[src/rtl/cla_adder_pipe.sv]
// rtl/cla_adder_pipe.sv - pipelined carry-lookahead add/subtract with valid/ready handshakes
module cla_adder_pipe #(
  parameter int N_BIT  = 16,
  parameter int STAGES = 2,
  parameter int BLOCK  = 4
) (
  input  logic             clk,
  input  logic             rst_n,
  input  logic [N_BIT-1:0] x,
  input  logic [N_BIT-1:0] y,
  input  logic             cin,
  input  logic             sub,
  input  logic             in_valid,
  output logic             in_ready,
  output logic [N_BIT-1:0] sum,
  output logic             cout,
  output logic             ovf,
  output logic             out_valid,
  input  logic             out_ready
);

  localparam int W  = N_BIT / STAGES;
  localparam int NG = W / BLOCK;

  // Per-stage state: operands are shifted down so the next slice always sits at [W-1:0],
  // while finished low slices accumulate in sum_q at their final bit positions.
  logic             v_q     [STAGES];
  logic             carry_q [STAGES];
  logic             msb_q   [STAGES];
  logic [N_BIT-1:0] a_q     [STAGES];
  logic [N_BIT-1:0] b_q     [STAGES];
  logic [N_BIT-1:0] sum_q   [STAGES];
  logic             v_d     [STAGES];
  logic             carry_d [STAGES];
  logic             msb_d   [STAGES];
  logic [N_BIT-1:0] a_d     [STAGES];
  logic [N_BIT-1:0] b_d     [STAGES];
  logic [N_BIT-1:0] sum_d   [STAGES];

  logic             adv;
  logic [N_BIT-1:0] b_eff;
  logic [W+1:0]     res_c;

  // Returns {carry out, carry into slice MSB, slice sum}.
  function automatic logic [W+1:0] cla_slice(input logic [W-1:0] a,
                                             input logic [W-1:0] b,
                                             input logic         c0);
    logic [W-1:0]  g;
    logic [W-1:0]  p;
    logic [W:0]    c;
    logic [NG-1:0] gg;
    logic [NG-1:0] pg;
    logic [NG:0]   cg;
    g     = a & b;
    p     = a ^ b;
    c     = '0;
    gg    = '0;
    pg    = '0;
    cg    = '0;
    cg[0] = c0;
    for (int k = 0; k < NG; k++) begin
      gg[k] = 1'b0;
      pg[k] = 1'b1;
      for (int j = 0; j < BLOCK; j++) begin
        gg[k] = g[k*BLOCK+j] | (p[k*BLOCK+j] & gg[k]);
        pg[k] = pg[k] & p[k*BLOCK+j];
      end
      cg[k+1] = gg[k] | (pg[k] & cg[k]);
    end
    for (int k = 0; k < NG; k++) begin
      c[k*BLOCK] = cg[k];
      for (int j = 1; j < BLOCK; j++) begin
        c[k*BLOCK+j] = g[k*BLOCK+j-1] | (p[k*BLOCK+j-1] & c[k*BLOCK+j-1]);
      end
    end
    c[W] = cg[NG];
    return {c[W], c[W-1], p ^ c[W-1:0]};
  endfunction

  assign adv      = !v_q[STAGES-1] || out_ready;
  assign in_ready = adv;

  always_comb begin
    for (int s = 0; s < STAGES; s++) begin
      v_d[s]     = 1'b0;
      carry_d[s] = 1'b0;
      msb_d[s]   = 1'b0;
      a_d[s]     = '0;
      b_d[s]     = '0;
      sum_d[s]   = '0;
    end
    b_eff = sub ? ~y : y;
    res_c = cla_slice(x[W-1:0], b_eff[W-1:0], cin ^ sub);
    v_d[0]          = in_valid;
    carry_d[0]      = res_c[W+1];
    msb_d[0]        = res_c[W];
    a_d[0]          = x >> W;
    b_d[0]          = b_eff >> W;
    sum_d[0][W-1:0] = res_c[W-1:0];
    for (int s = 1; s < STAGES; s++) begin
      res_c = cla_slice(a_q[s-1][W-1:0], b_q[s-1][W-1:0], carry_q[s-1]);
      v_d[s]            = v_q[s-1];
      carry_d[s]        = res_c[W+1];
      msb_d[s]          = res_c[W];
      a_d[s]            = a_q[s-1] >> W;
      b_d[s]            = b_q[s-1] >> W;
      sum_d[s]          = sum_q[s-1];
      sum_d[s][s*W +: W] = res_c[W-1:0];
    end
  end

  always_ff @(posedge clk) begin
    if (!rst_n) begin
      for (int s = 0; s < STAGES; s++) begin
        v_q[s]     <= 1'b0;
        carry_q[s] <= 1'b0;
        msb_q[s]   <= 1'b0;
        a_q[s]     <= '0;
        b_q[s]     <= '0;
        sum_q[s]   <= '0;
      end
    end else if (adv) begin
      for (int s = 0; s < STAGES; s++) begin
        v_q[s]     <= v_d[s];
        carry_q[s] <= carry_d[s];
        msb_q[s]   <= msb_d[s];
        a_q[s]     <= a_d[s];
        b_q[s]     <= b_d[s];
        sum_q[s]   <= sum_d[s];
      end
    end
  end

  assign sum       = sum_q[STAGES-1];
  assign cout      = carry_q[STAGES-1];
  assign ovf       = carry_q[STAGES-1] ^ msb_q[STAGES-1];
  assign out_valid = v_q[STAGES-1];

endmodule

[config.mk]
export PLATFORM = asap7
export DESIGN_NAME = cla_adder_pipe
export DESIGN_NICKNAME = d
export VERILOG_FILES = /design/src/rtl/cla_adder_pipe.sv
export SDC_FILE = /design/constraint.sdc
export NUM_CORES = 1
export LEC_CHECK = 0
export ABC_CLOCK_PERIOD_IN_PS = 743
export BUFFER_PORTS_ARGS = -buffer_cell BUFx2_ASAP7_75t_R
export CAP_MARGIN = 20
export CORE_AREA = 1 1 9.9 10.1
export CORNER = WC
export DETAILED_ROUTE_END_ITERATION = 6
export DIE_AREA = 0 0 10.9 11.1
export PLACE_DENSITY = 0.77
export SYNTH_ARGS = -nofsm -noshare
export SYNTH_HDL_FRONTEND = slang
export SYNTH_SLANG_ARGS = --single-unit
export TNS_END_PERCENT = 20
[constraint.sdc]
# times in ps, capacitances in fF
create_clock -name clk -period 743 [get_ports clk]
set_input_delay 185.75 -clock clk [delete_from_list [all_inputs] [get_ports clk]]
set_output_delay 185.75 -clock clk [all_outputs]
set_load 3 [all_outputs]
==> results, run 1 <==
- The worst setup path is launched from an input port.
- The weighted congestion reported at the end of routability-driven placement is 0.530.
- The starting density of the core is 0.494.
- The final hold slack is between 100 and 150 ps.
- The post-CTS setup repair buffer count is 0.
- The number of iterations in the first detailed-routing pass is 3.
- The highest clock rate is between 1.5 and 2 GHz.
- At the worst endpoint, the arrival time is about 700 ps.
- The largest buffer count on any clock path is 2.
- The number of diodes added for antenna fixing is 0.
- The worst-case IR drop observed on VDD is 1.05 mV.
- The die is 11.1 microns tall.
- The number of nets at the end of the flow is approximately 370.
- Buffers inserted during clock tree synthesis total 5.
- Sorting the synthesized cells by area gives the leading types as DFFHQNx1_ASAP7_75t_R (34%), OA211x2_ASAP7_75t_R (13%), BUFx2_ASAP7_75t_R (10%), NAND2x1_ASAP7_75t_R (7.9%), XOR2x2_ASAP7_75t_R (7.8%).
- The sum of M3 wire segment lengths after detailed routing is 295 microns.
- The routed design could run at a clock period as short as 652 ps.
- Clock latency on the worst-skew pair, taken at its later pin, is around 84 ps.
- The number of pins with negative max-slew slack in the final report came to 0.
- In the synthesized netlist the dominant register cell turns out to be DFFHQNx1_ASAP7_75t_R.
- The cell at the root of the clock tree is BUFx2_ASAP7_75t_R.
- Entering global routing, the biggest net connects 35 pins.
- The number of endpoints with negative hold slack in the final report came to 0.
- The global route total overflow is 0.
- Of all nets on the critical path, the largest fanout is 4.
- The count of input and output buffers is 57.
- The class of the most critical setup path is in2reg.
- The H-tree depth is 2.
- The tightest min-delay check is of the reg2reg type.
- The number of failing setup endpoints in the final timing report is 0.
- Among all cell types in the netlist, the one instantiated most often is BUFx2_ASAP7_75t_R.
- The leakage power of the design is about 450 nW.
- From synthesis to final layout, the design area changed by 8.16%.
- In the synthesized netlist, the cells that appear most often are BUFx2_ASAP7_75t_R (56), INVx1_ASAP7_75t_R (47), DFFHQNx1_ASAP7_75t_R (45), OA211x2_ASAP7_75t_R (45), NAND2x1_ASAP7_75t_R (35).
- After the first detailed-routing iteration, the DRC count stood at 52.
- The global-route wire length before repair is roughly 1100 microns.
- The number of global-route vias before repair is roughly 2400.
- In the detailed route, the total length drawn on M4 is 72 microns.
- Once detail routing completed, the nets flagged for antenna violations numbered 0.
- For this run, the number of Yosys warnings is 1.
- The worst pin sits at a relative slew slack of 0.356.
- The count of hold-fix buffers inserted at cts is 0.
- The summed area of non-filler cells in the final layout is 42.2 sq um.
- Clock-pin slew was measured on the worst setup and hold paths at 57 ps.
- The clock sink count is 45.
- TritonCTS built the clock tree.
- The total design power is ~0.00015 W.
- Detailed routing inserted a total of approximately 2400 vias.
- In the synthesized netlist, the number of instances is approximately 300.
- The post-cts gate resize count is 0.
- The via count normalized by instance count is 6.14.
- At the pin with the least slew margin, the transition time is between 200 and 250 ps.
- The run finished with clean final reports.
- Setup repair after global routing left no endpoint under its margin.
- The placed standard-cell area is around 41 sq um.
- The placement row count is 33.
- Across every metal layer, demand over resource in global routing totals 0.0672.
- The share of synthesized flip-flops with an asynchronous set or reset is 0.
- Pin placement for this block handled between 50 and 60 I/O pins.
- The fraction of final layout cells with drive strength greater than 1 is 0.511.
- The sequential area share after synthesis is 0.337.
- The M2 wire length is ~240 microns.
- In the finished design, the share of the clock period the worst path needs comes to 0.878.
- The final worst clock skew is 10.2 ps.
- After detailed routing, the number of remaining DRC violations is 0.
- In this run the cell area of the synthesized design comes to between 30 and 40 sq um.
- The area share of the largest cell type after synthesis is 0.337.
- The HPWL after detailed placement is ~480 microns.
- The die span in x is 10.9 microns.
- The distinct cell type count after synthesis is 23.
- The max-cap violation count is 0.
- After detailed routing, the average wire length per cell comes to ~1.6 microns.
- The floorplan core area is about 79 sq um.
- For the worst setup path, the data required time is 804 ps.
- Summing all multi-input logic gate instances after layout gives 19.6 sq um.
- Summing all flip-flop and latch instances after layout gives 13.1 sq um.
- The final wirelength is approximately 630 microns.
- The slack of the worst reg-to-reg path is 170 ps.
- The average cell area after synthesis is 0.126 sq um.
- The fill cell total of the finished layout is roughly 410.
- At the end of the flow the core is filled with cells to 0.534.
- STA classifies the critical path endpoint as a flip-flop.
- The total nets after synthesis is 359.
- The power per standard cell area is 3590 nW/um^2.
- The cell type contributing the most total cell area after synthesis is DFFHQNx1_ASAP7_75t_R.
- The synthesized design contains 45 register bits.
- The floorplan step defined a die boundary enclosing 121 sq um.
## worst paths after layout
kind | startpoint | end | cells after the start
setup / recovery | sub | sum_q[0][7] | 13
hold reg to reg | v_q[0][0] | v_q[0][1] | 2
setup reg to reg | a_q[0][2] | sum_q[0][30] | 10
hold / removal | v_q[0][0] | v_q[0][1] | 2
## final cells by class
cell class                 instances  share of cell area
clock buffer                       8              0.0201
sequential                        45               0.311
inverter                          47              0.0495
multi-input combinational        160               0.464
timing repair buffer              63               0.109
tap                               66              0.0457
## state kept, by name (all words and copies together) (netlist names)
name,flops
sum_q,24
a_q,8
b_q,8
carry_q,2
v_q,2
msb_q,1
## power by group
part	switching, W	internal, W
Clock	0.0000177	0.0000153
Sequential	0.00000434	0.0000657
Combinational	0.0000210	0.0000267
Total	0.0000431	0.000108
## per-layer routing
layer  share of wire  GRT usage  vias up
M7                 0          0        -
M6                 0          0        0
M5             0.035     0.0205        0
M4              0.11     0.0394       25
M3              0.47      0.128      125
M2              0.38      0.141     1281
M1                 -          -      956
## cell usage in the layout, fill, tap and decap left out, types with 3 or more instances in the layout
cell and count:
OA211x2_ASAP7_75t_R 45, MAJx2_ASAP7_75t_R 5, NAND2x1_ASAP7_75t_R 35, AND3x1_ASAP7_75t_R 6, XOR2x2_ASAP7_75t_R 19, AO21x1_ASAP7_75t_R 3, OAI22x1_ASAP7_75t_R 3, DFFHQNx1_ASAP7_75t_R 45
FAx1_ASAP7_75t_R 12, OR2x2_ASAP7_75t_R 8, BUFx2_ASAP7_75t_R 68, INVx1_ASAP7_75t_R 46, XNOR2x2_ASAP7_75t_R 10, AND2x2_ASAP7_75t_R 3
## through the flow
| stage | instances | setup slack (ps) | TNS [ps] |
|---|---|---|---|
| floorplan | 309 | -2.14 | -2.14 |
| global placement | 381 | 7.87 | 0 |
| detailed placement | 381 | -4.39 | -4.39 |
| CTS | 389 | 87.7 | 0 |
| global route | 389 | 76.3 | 0 |
| finish | 389 | 91.0 | 0 |
## worst max-delay path: stages
cell	delay (ps)
BUFx2_ASAP7_75t_R	33
XOR2x2_ASAP7_75t_R	49
MAJx2_ASAP7_75t_R	43
MAJx2_ASAP7_75t_R	39
MAJx2_ASAP7_75t_R	43
FAx1_ASAP7_75t_R	32
INVx1_ASAP7_75t_R	32
FAx1_ASAP7_75t_R	37
INVx1_ASAP7_75t_R	28
FAx1_ASAP7_75t_R	49
FAx1_ASAP7_75t_R	46
XOR2x2_ASAP7_75t_R	59
OA211x2_ASAP7_75t_R	37
## kinds of logic after synthesis
group                    count (synthesis)  share of synthesized area
XOR/XNOR                                29                      0.119
buffers and inverters                  104                      0.161
AND/OR/NAND/NOR                         58                      0.133
flip-flops                              45                      0.337
adder cells (fa/ha/maj)                 17                     0.0797
AO/OA/AOI/OAI                           56                      0.170
Note: power is estimated with default switching activity, not from simulation.
==> run 2, diff against run 1 <==
==> constraint.sdc (replaced) <==
# times in ps, capacitances in fF
create_clock -name clk -period 743 [get_ports clk]
set_input_delay 74.3 -clock clk [delete_from_list [all_inputs] [get_ports clk]]
set_output_delay 74.3 -clock clk [all_outputs]
set_load 3 [all_outputs]
==> results, run 2 (same netlist as run 1, synthesis figures left out) <==
- The most flop-heavy register is sum_q.
- The run finished with clean final reports.
- The number of endpoints with negative hold slack in the final report is 0.
- Traced cell by cell, the critical path runs through BUFx2 -> XOR2x2 -> MAJx2 -> MAJx2 -> MAJx2 -> FAx1 -> INVx1 -> FAx1 -> INVx1 -> FAx1 -> FAx1 -> XOR2x2 -> OA211x2.
- The global route total overflow is 0.
- The fraction of final layout cells with drive strength greater than 1 is 0.505.
- The routed via count is about 2300.
- Along the worst path, the maximum fanout reaches 10.
- The leakage power of the design is about 440 nW.
- The placed standard-cell area is approximately 41 sq um.
- The count of input and output buffers is 57.
- The power per standard cell area is about 3500 nW/um^2.
- At the pin with the least slew margin, the transition time is between 200 and 250 ps.
- The number of iterations in the first detailed-routing pass is 4.
- The worst setup slack before clock tree synthesis is 65.1 ps.
- Buffers inserted to repair hold after CTS numbered 0.
- The worst setup path is of the in2reg kind.
- The overall global routing resource usage is 0.0630.
- The library cell used most frequently in the layout, excluding fill and tap cells, is BUFx2_ASAP7_75t_R.
- Timing would allow up to 1.70 GHz.
- The die covers around 120 sq um.
- The number of gates resized after CTS was 0.
- For this configuration, the core starts out at a cell density of 0.494.
- The die boundary height is ~11 microns.
- The remaining design rule violation count is 0.
- IR analysis of the VDD net gives a maximum drop of roughly 0.96 mV.
- The H-tree was split into 2 levels.
- The worst pin sits at a relative slew slack of 0.255.
- Setup slack closes at 155 ps.
- Compared with the post-synthesis result, the final layout area differs by 7.22%.
- The die is roughly 11 microns wide.
- The first global-routing pass estimated between 1000 and 1500 microns of wire.
- At the end of routability-driven placement, the weighted congestion stood at about 0.54.
- The HPWL after detailed placement is about 450 microns.
- The tightest min-delay check is of the in2reg type.
- The residual antenna-violating net count after detailed routing is 0.
- The net count of the finished layout is ~370.
- The endpoint class of the critical path is a flip-flop.
- The I/O pin total is between 50 and 60.
- The share of the core filled with cells in the final layout is 0.530.
- After detailed routing, the number of vias per cell comes to about 6.
- Clock-pin slew was measured on the worst setup and hold paths at approximately 66 ps.
- The critical path data arrival time is 645 ps.
- The largest net degree at the start of global routing is 60.
- The largest registers in the layout are sum_q (24), a_q (8), b_q (8).
- Setup violations remaining at the end of the flow were counted as 0.
- The number of CTS-inserted buffers is 5.
- For the worst-skew pair, the clock arrives at the later sink with an insertion delay of slightly above 80 ps.
- In this design, the stage delay of the slowest critical-path cell is ~62 ps.
- The summed area of non-filler cells in the final layout is approximately 42 sq um.
- The number of flip-flops under the largest register name is 24.
- The number of pins with negative max-slew slack in the final report is 0.
- Adding up every negative setup slack in the final design gives 0 ps.
- The smallest clock period supported by the final layout is computed as slightly below 600 ps.
- The largest buffer count on any clock path is 2.
- The slowest cell on the critical path is XOR2x2_ASAP7_75t_R.
- In the layout the commonest cells are BUFx2_ASAP7_75t_R (64), INVx1_ASAP7_75t_R (46), OA211x2_ASAP7_75t_R (45), DFFHQNx1_ASAP7_75t_R (45), NAND2x1_ASAP7_75t_R (35).
- Setup repair after global routing left no endpoint under its margin.
- The final wirelength is 594 microns.
- The cell at the root of the clock tree is BUFx2_ASAP7_75t_R.
- The floorplan core area is between 70 and 80 sq um.
- The clock sink count is 45.
- The part of the cycle the worst path needs is 0.792.
- The post-CTS setup repair buffer count is 0.
- The number of global-route vias before repair came to roughly 2300.
- The detailed router's first-iteration violation count is roughly 80.
- Max-cap violations in this run came to 0.
- Clock skew on the completed layout was measured at roughly 10 ps.
- The data required time at the worst endpoint is ~800 ps.
- The placement row count is 33.
- The most frequent cell on the critical path is FAx1_ASAP7_75t_R.
- The worst setup path is launched from an input port.
- Dividing the detail-routed wire length by the instance count gives ~1.5 microns.
- TritonCTS built the clock tree.
- 0 antenna diodes ended up in the layout.
run 2: power breakdown:
group	leakage [nW]	switching, W	internal, W
combinational	304	0.0000205	0.0000264
clock	12.6	0.0000182	0.0000125
sequential	128	0.00000440	0.0000658
total	444	0.0000430	0.000105
run 2: path summary, 6_finish.rpt:
kind	from	to	slack (ps)	cells after the start
setup / recovery	sub	sum_q[0][7]	155	13
hold / removal	x[10]	a_q[0][2]	29	2
setup reg to reg	a_q[0][2]	sum_q[0][30]	169	10
hold reg to reg	v_q[0][0]	v_q[0][1]	100	2
run 2: area by class of cell:
cell class | instances | area (sq um)
fill | 434 | 37.1
multi-input combinational | 160 | 19.6
sequential | 45 | 13.1
timing repair buffer | 59 | 4.30
inverter | 47 | 2.08
tap | 66 | 1.92
clock buffer | 7 | 0.685
clock inverter | 1 | 0.102
run 2: worst max-delay path: cells and delay by family:
family          cells  cell delay, ps
xor+xnor            2             119
buf+inv             3             111
fa+ha+maj           7             303
compound gates      1              36
run 2: metrics by stage:
| step | std cells | power (W) | hold WS, ps |
|---|---|---|---|
| CTS | 385 | 0.000149 | 26.7 |
| floorplan | 309 | 0.000117 | 98.8 |
| finish | 385 | 0.000148 | 29.0 |
| global route | 385 | 0.000154 | 21.2 |
| global placement | 377 | 0.000120 | 101 |
| detailed placement | 377 | 0.000120 | 102 |
run 2: metal layers:
metal  global-route usage  share of wire  routed length, microns
M7                      0              0                       0
M6                      0              0                       0
M5                 0.0191          0.037                      22
M4                 0.0332           0.11                      63
M3                  0.117           0.45                     266
M2                  0.139           0.41                     241
==> run 3, diff against run 2 <==
==> config.mk (replaced) <==
export PLATFORM = asap7
export DESIGN_NAME = cla_adder_pipe
export DESIGN_NICKNAME = d
export VERILOG_FILES = /design/src/rtl/cla_adder_pipe.sv
export SDC_FILE = /design/constraint.sdc
export NUM_CORES = 1
export LEC_CHECK = 0
export ABC_AREA = 1
export ABC_CLOCK_PERIOD_IN_PS = 620
export BUFFER_PORTS_ARGS = -buffer_cell BUFx2_ASAP7_75t_R
export CAP_MARGIN = 20
export CORE_AREA = 1 1 9.1 9.3
export CORNER = WC
export DETAILED_ROUTE_END_ITERATION = 6
export DIE_AREA = 0 0 10.1 10.3
export PLACE_DENSITY = 0.8
export SYNTH_ARGS = -nofsm -noshare
export SYNTH_HDL_FRONTEND = slang
export SYNTH_SLANG_ARGS = --single-unit
export TNS_END_PERCENT = 20
==> constraint.sdc (replaced) <==
# times in ps, capacitances in fF
create_clock -name clk -period 620 [get_ports clk]
set_input_delay 62 -clock clk [delete_from_list [all_inputs] [get_ports clk]]
set_output_delay 62 -clock clk [all_outputs]
set_load 3 [all_outputs]
==> results, run 3 <==
- The run finished with clean final reports.
- The H-tree generated during clock tree synthesis spans 2 levels.
- The residual antenna-violating net count after detailed routing is 0.
- Static timing analysis puts the maximum clock frequency at around 1.8 GHz.
- Detailed routing inserted a total of 2225 vias.
- The number of diodes added for antenna fixing is 0.
- The area share of the largest cell type after synthesis is 0.376.
- The number of global-route vias before repair was between 2000 and 2500.
- Dividing the final minimum period by the clock period gives 0.907.
- The number of iterations in the first detailed-routing pass is 4.
- The class of the most critical setup path is reg2reg.
- Entering global routing, the biggest net connects 46 pins.
- The largest delay contributor family on the critical path is flip-flops.
- The register clock-pin slew on the reported worst setup and hold paths is a little under 60 ps.
- The type of the worst min-delay path is in2reg.
- The fraction of power consumed by combinational cells is 0.306.
- The global-route wire length before repair is 896 microns.
- sum_q holds more flip-flops than any other register.
- The relative contribution of the clock network to total power is 0.186.
- In the final layout, the registers with the most flip-flops are sum_q (24), a_q (8), b_q (8).
- The die covers roughly 100 sq um.
- The flip-flop and latch count after synthesis is between 40 and 50.
- The number of nets in the synthesized netlist is ~310.
- The share of the Yosys chip area taken by registers is 0.376.
- Dividing the detail-routed wire length by the instance count gives 1.38 microns.
- The largest buffer count on any clock path is 2.
- The most repeated cell in the gate-level netlist after synthesis is INVx1_ASAP7_75t_R.
- The fill cell total of the finished layout is about 350.
- The cell at the root of the clock tree is BUFx2_ASAP7_75t_R.
- Summed over all nets, the switching power comes to 0.0000475 W.
- After synthesis the cells add up to around 35 sq um.
- Among all flip-flop cells after synthesis, the most frequent one is DFFHQNx1_ASAP7_75t_R.
- For this run, the slowest stage of the critical path takes around 120 ps.
- Cell internal power was estimated by the tool at 0.000113 W.
- The element type at the critical path start is a flip-flop.
- The floorplan step set the die width to a little over 10 microns.
- The overall global routing resource usage is 0.0660.
- Setup repair after global routing left no endpoint under its margin.
- The clock tree from TritonCTS is done.
- The clock period minus worst slack is roughly 560 ps.
- The weighted congestion reported at the end of routability-driven placement is 0.529.
- For this block, wires on M2 add up to 191 microns.
- The commonest cells after synthesis are INVx1_ASAP7_75t_R (68), DFFHQNx1_ASAP7_75t_R (45), AO22x1_ASAP7_75t_R (42).
- The final worst clock skew is around 7.4 ps.
- Wire segments on M3 add up to between 200 and 300 microns in the final route.
- The gate count of the mapped netlist is about 260.
- The clock drives 45 sinks.
- Detailed routing placed a total of 59 microns of wire on M4.
- The share of synthesized flip-flops with an asynchronous set or reset is 0.
- Once detailed placement completed, the half-perimeter wirelength came to ~420 microns.
- The first routing iteration left 29 violations.
- The number of CTS-inserted buffers is 5.
- The number of buffers and inverters on the critical path is 3.
- Walking the worst path, the cells encountered are NOR2x1 -> AO21x1 -> NOR2x1 -> OAI21x1 -> FAx1 -> INVx1 -> FAx1 -> INVx1 -> FAx1 -> INVx1 -> XOR2x2 -> AO22x1.
- The fraction of final layout cells with drive strength greater than 1 is 0.340.
- In this run the power density over the cells is around 4000 nW/um^2.
- Dividing the detail-routed via count by the number of cells gives 5.79.
- The number of endpoints with negative hold slack in the final report is 0.
- The count of input and output buffers is 57.
- VDD sags by at most roughly 1 mV.
- Max-cap violations in this run came to 0.
- In this run the core area contains 30 standard-cell rows.
- The largest fanout on the critical path is 4.
- Setup violations remaining at the end of the flow were counted as 0.
- The number of pins with negative max-slew slack in the final report came to 0.
- Sorting the synthesized cells by area gives the leading types as DFFHQNx1_ASAP7_75t_R (38%), AO22x1_ASAP7_75t_R (16%), XOR2x2_ASAP7_75t_R (8.7%), INVx1_ASAP7_75t_R (8.5%), FAx1_ASAP7_75t_R (7.0%).
- The die boundary height is 10.3 microns.
- Of the total power, registers draw 0.508.
- For this run, the number of Yosys warnings is 1.
- The synthesized netlist contains 24 unique library cells.
- At the end of the flow, the number of nets in the layout was roughly 370.
- The slowest cell on the critical path is DFFHQNx1_ASAP7_75t_R.
- At the worst endpoint, the arrival time is between 600 and 700 ps.
- After detailed routing, the number of remaining DRC violations is 0.
- The cell type contributing the most total cell area after synthesis is DFFHQNx1_ASAP7_75t_R.
- The global route total overflow is 0.
- A synthesized cell averages approximately 0.14 sq um.
- The floorplan core area is between 60 and 70 sq um.
- The uppermost metal layer occupied by signal nets is M5.
- The worst max-slew margin expressed relative to the limit is 0.273.
- The starting density of the core is 0.535.
- Before CTS, the worst setup slack after placement is approximately 4.7 ps.
- Once layout is complete, the utilization of the core stands at 0.633.
- Of the total power, the share spent switching nets is 0.296.
- The worst setup path is captured at a flip-flop.
- The number of flip-flops under the largest register name is 24.
- The library cell used most frequently in the layout, excluding fill and tap cells, is BUFx2_ASAP7_75t_R.
- The clock reaches the later pin of the worst-skew pair after approximately 80 ps.
- After detailed routing, the total wire length is ~530 microns.
- The post-cts gate resize count is 0.
- Data on the critical path is required at its endpoint by ~680 ps.
- The accumulated negative setup slack is 0 ps.
- For the pin with the worst max-slew slack, the measured transition is roughly 230 ps.
- From synthesis to final layout, the design area changed by 18.2%.
- The library cells used most frequently in the layout, excluding fill and tap cells, are BUFx2_ASAP7_75t_R (76), INVx1_ASAP7_75t_R (68), DFFHQNx1_ASAP7_75t_R (45).
- The setup slack after layout is 57.4 ps.
- For this design the static power due to leakage is 408 nW.
- During I/O placement, the number of pins put on the boundary was 58.
[run 3: logic make-up after synthesis]
logic type               after synthesis  synth area share
AO/OA/AOI/OAI                         61             0.223
XOR/XNOR                              28             0.130
adder cells (fa/ha/maj)               13            0.0740
buffers and inverters                 80             0.119
flip-flops                            45             0.376
AND/OR/NAND/NOR                       30            0.0777
[run 3: cell type report]
cell class | instances | area [sq um] | share of cell area
tap | 60 | 1.75 | 0.0424
inverter | 70 | 3.09 | 0.0750
clock buffer | 7 | 0.554 | 0.0134
timing repair buffer | 70 | 5.10 | 0.124
multi-input combinational | 132 | 17.6 | 0.427
sequential | 45 | 13.1 | 0.318
[run 3: layer usage]
metal | up-vias | global-route usage
M1 | 910 | -
M4 | 43 | 0.0338
M5 | 0 | 0.0310
M2 | 1145 | 0.133
M3 | 127 | 0.127
M7 | - | 0
M6 | 0 | 0
[run 3: power by group through the flow]
stage | Sequential (W) | Combinational [W] | Clock (W)
final | 0.0000817 | 0.0000492 | 0.0000299
after global routing | 0.0000822 | 0.0000522 | 0.0000323
after CTS | 0.0000817 | 0.0000489 | 0.0000303
after detailed placement | 0.0000845 | 0.0000488 | 0
after global placement | 0.0000844 | 0.0000482 | 0
after floorplan | 0.0000842 | 0.0000390 | 0
[run 3: path summary, 6_finish.rpt]
path	start	end	slack, ps	cells after the start
setup / recovery	a_q[0][2]	sum_q[0][31]	57	12
hold reg to reg	sum_q[0][29]	sum_q[0][29]	93	2
hold / removal	x[14]	a_q[0][6]	30	3
setup reg to reg	a_q[0][2]	sum_q[0][31]	57	12
[run 3: per-stage QoR]
| step | total power [W] | hold slack [ps] | instances | instance area [sq um] |
|---|---|---|---|---|
| floorplan | 0.000123 | 74.0 | 257 | 34.9 |
| global placement | 0.000133 | 94.3 | 367 | 39.9 |
| detailed placement | 0.000133 | 94.7 | 367 | 39.9 |
| CTS | 0.000161 | 3.06 | 374 | 40.5 |
| global route | 0.000167 | 23.8 | 384 | 41.2 |
| finish | 0.000161 | 30.2 | 384 | 41.2 |
[run 3: worst min-delay path: cells and delay by family]
kind,cells,cell delay [ps]
compound gates,1,31
buf+inv,2,49
[run 3: what timing repair did]
action,4_1_cts,5_1_grt
hold buffers,0,10
setup endpoints to repair,0,0
hold endpoints to repair,0,10
setup buffers,0,0
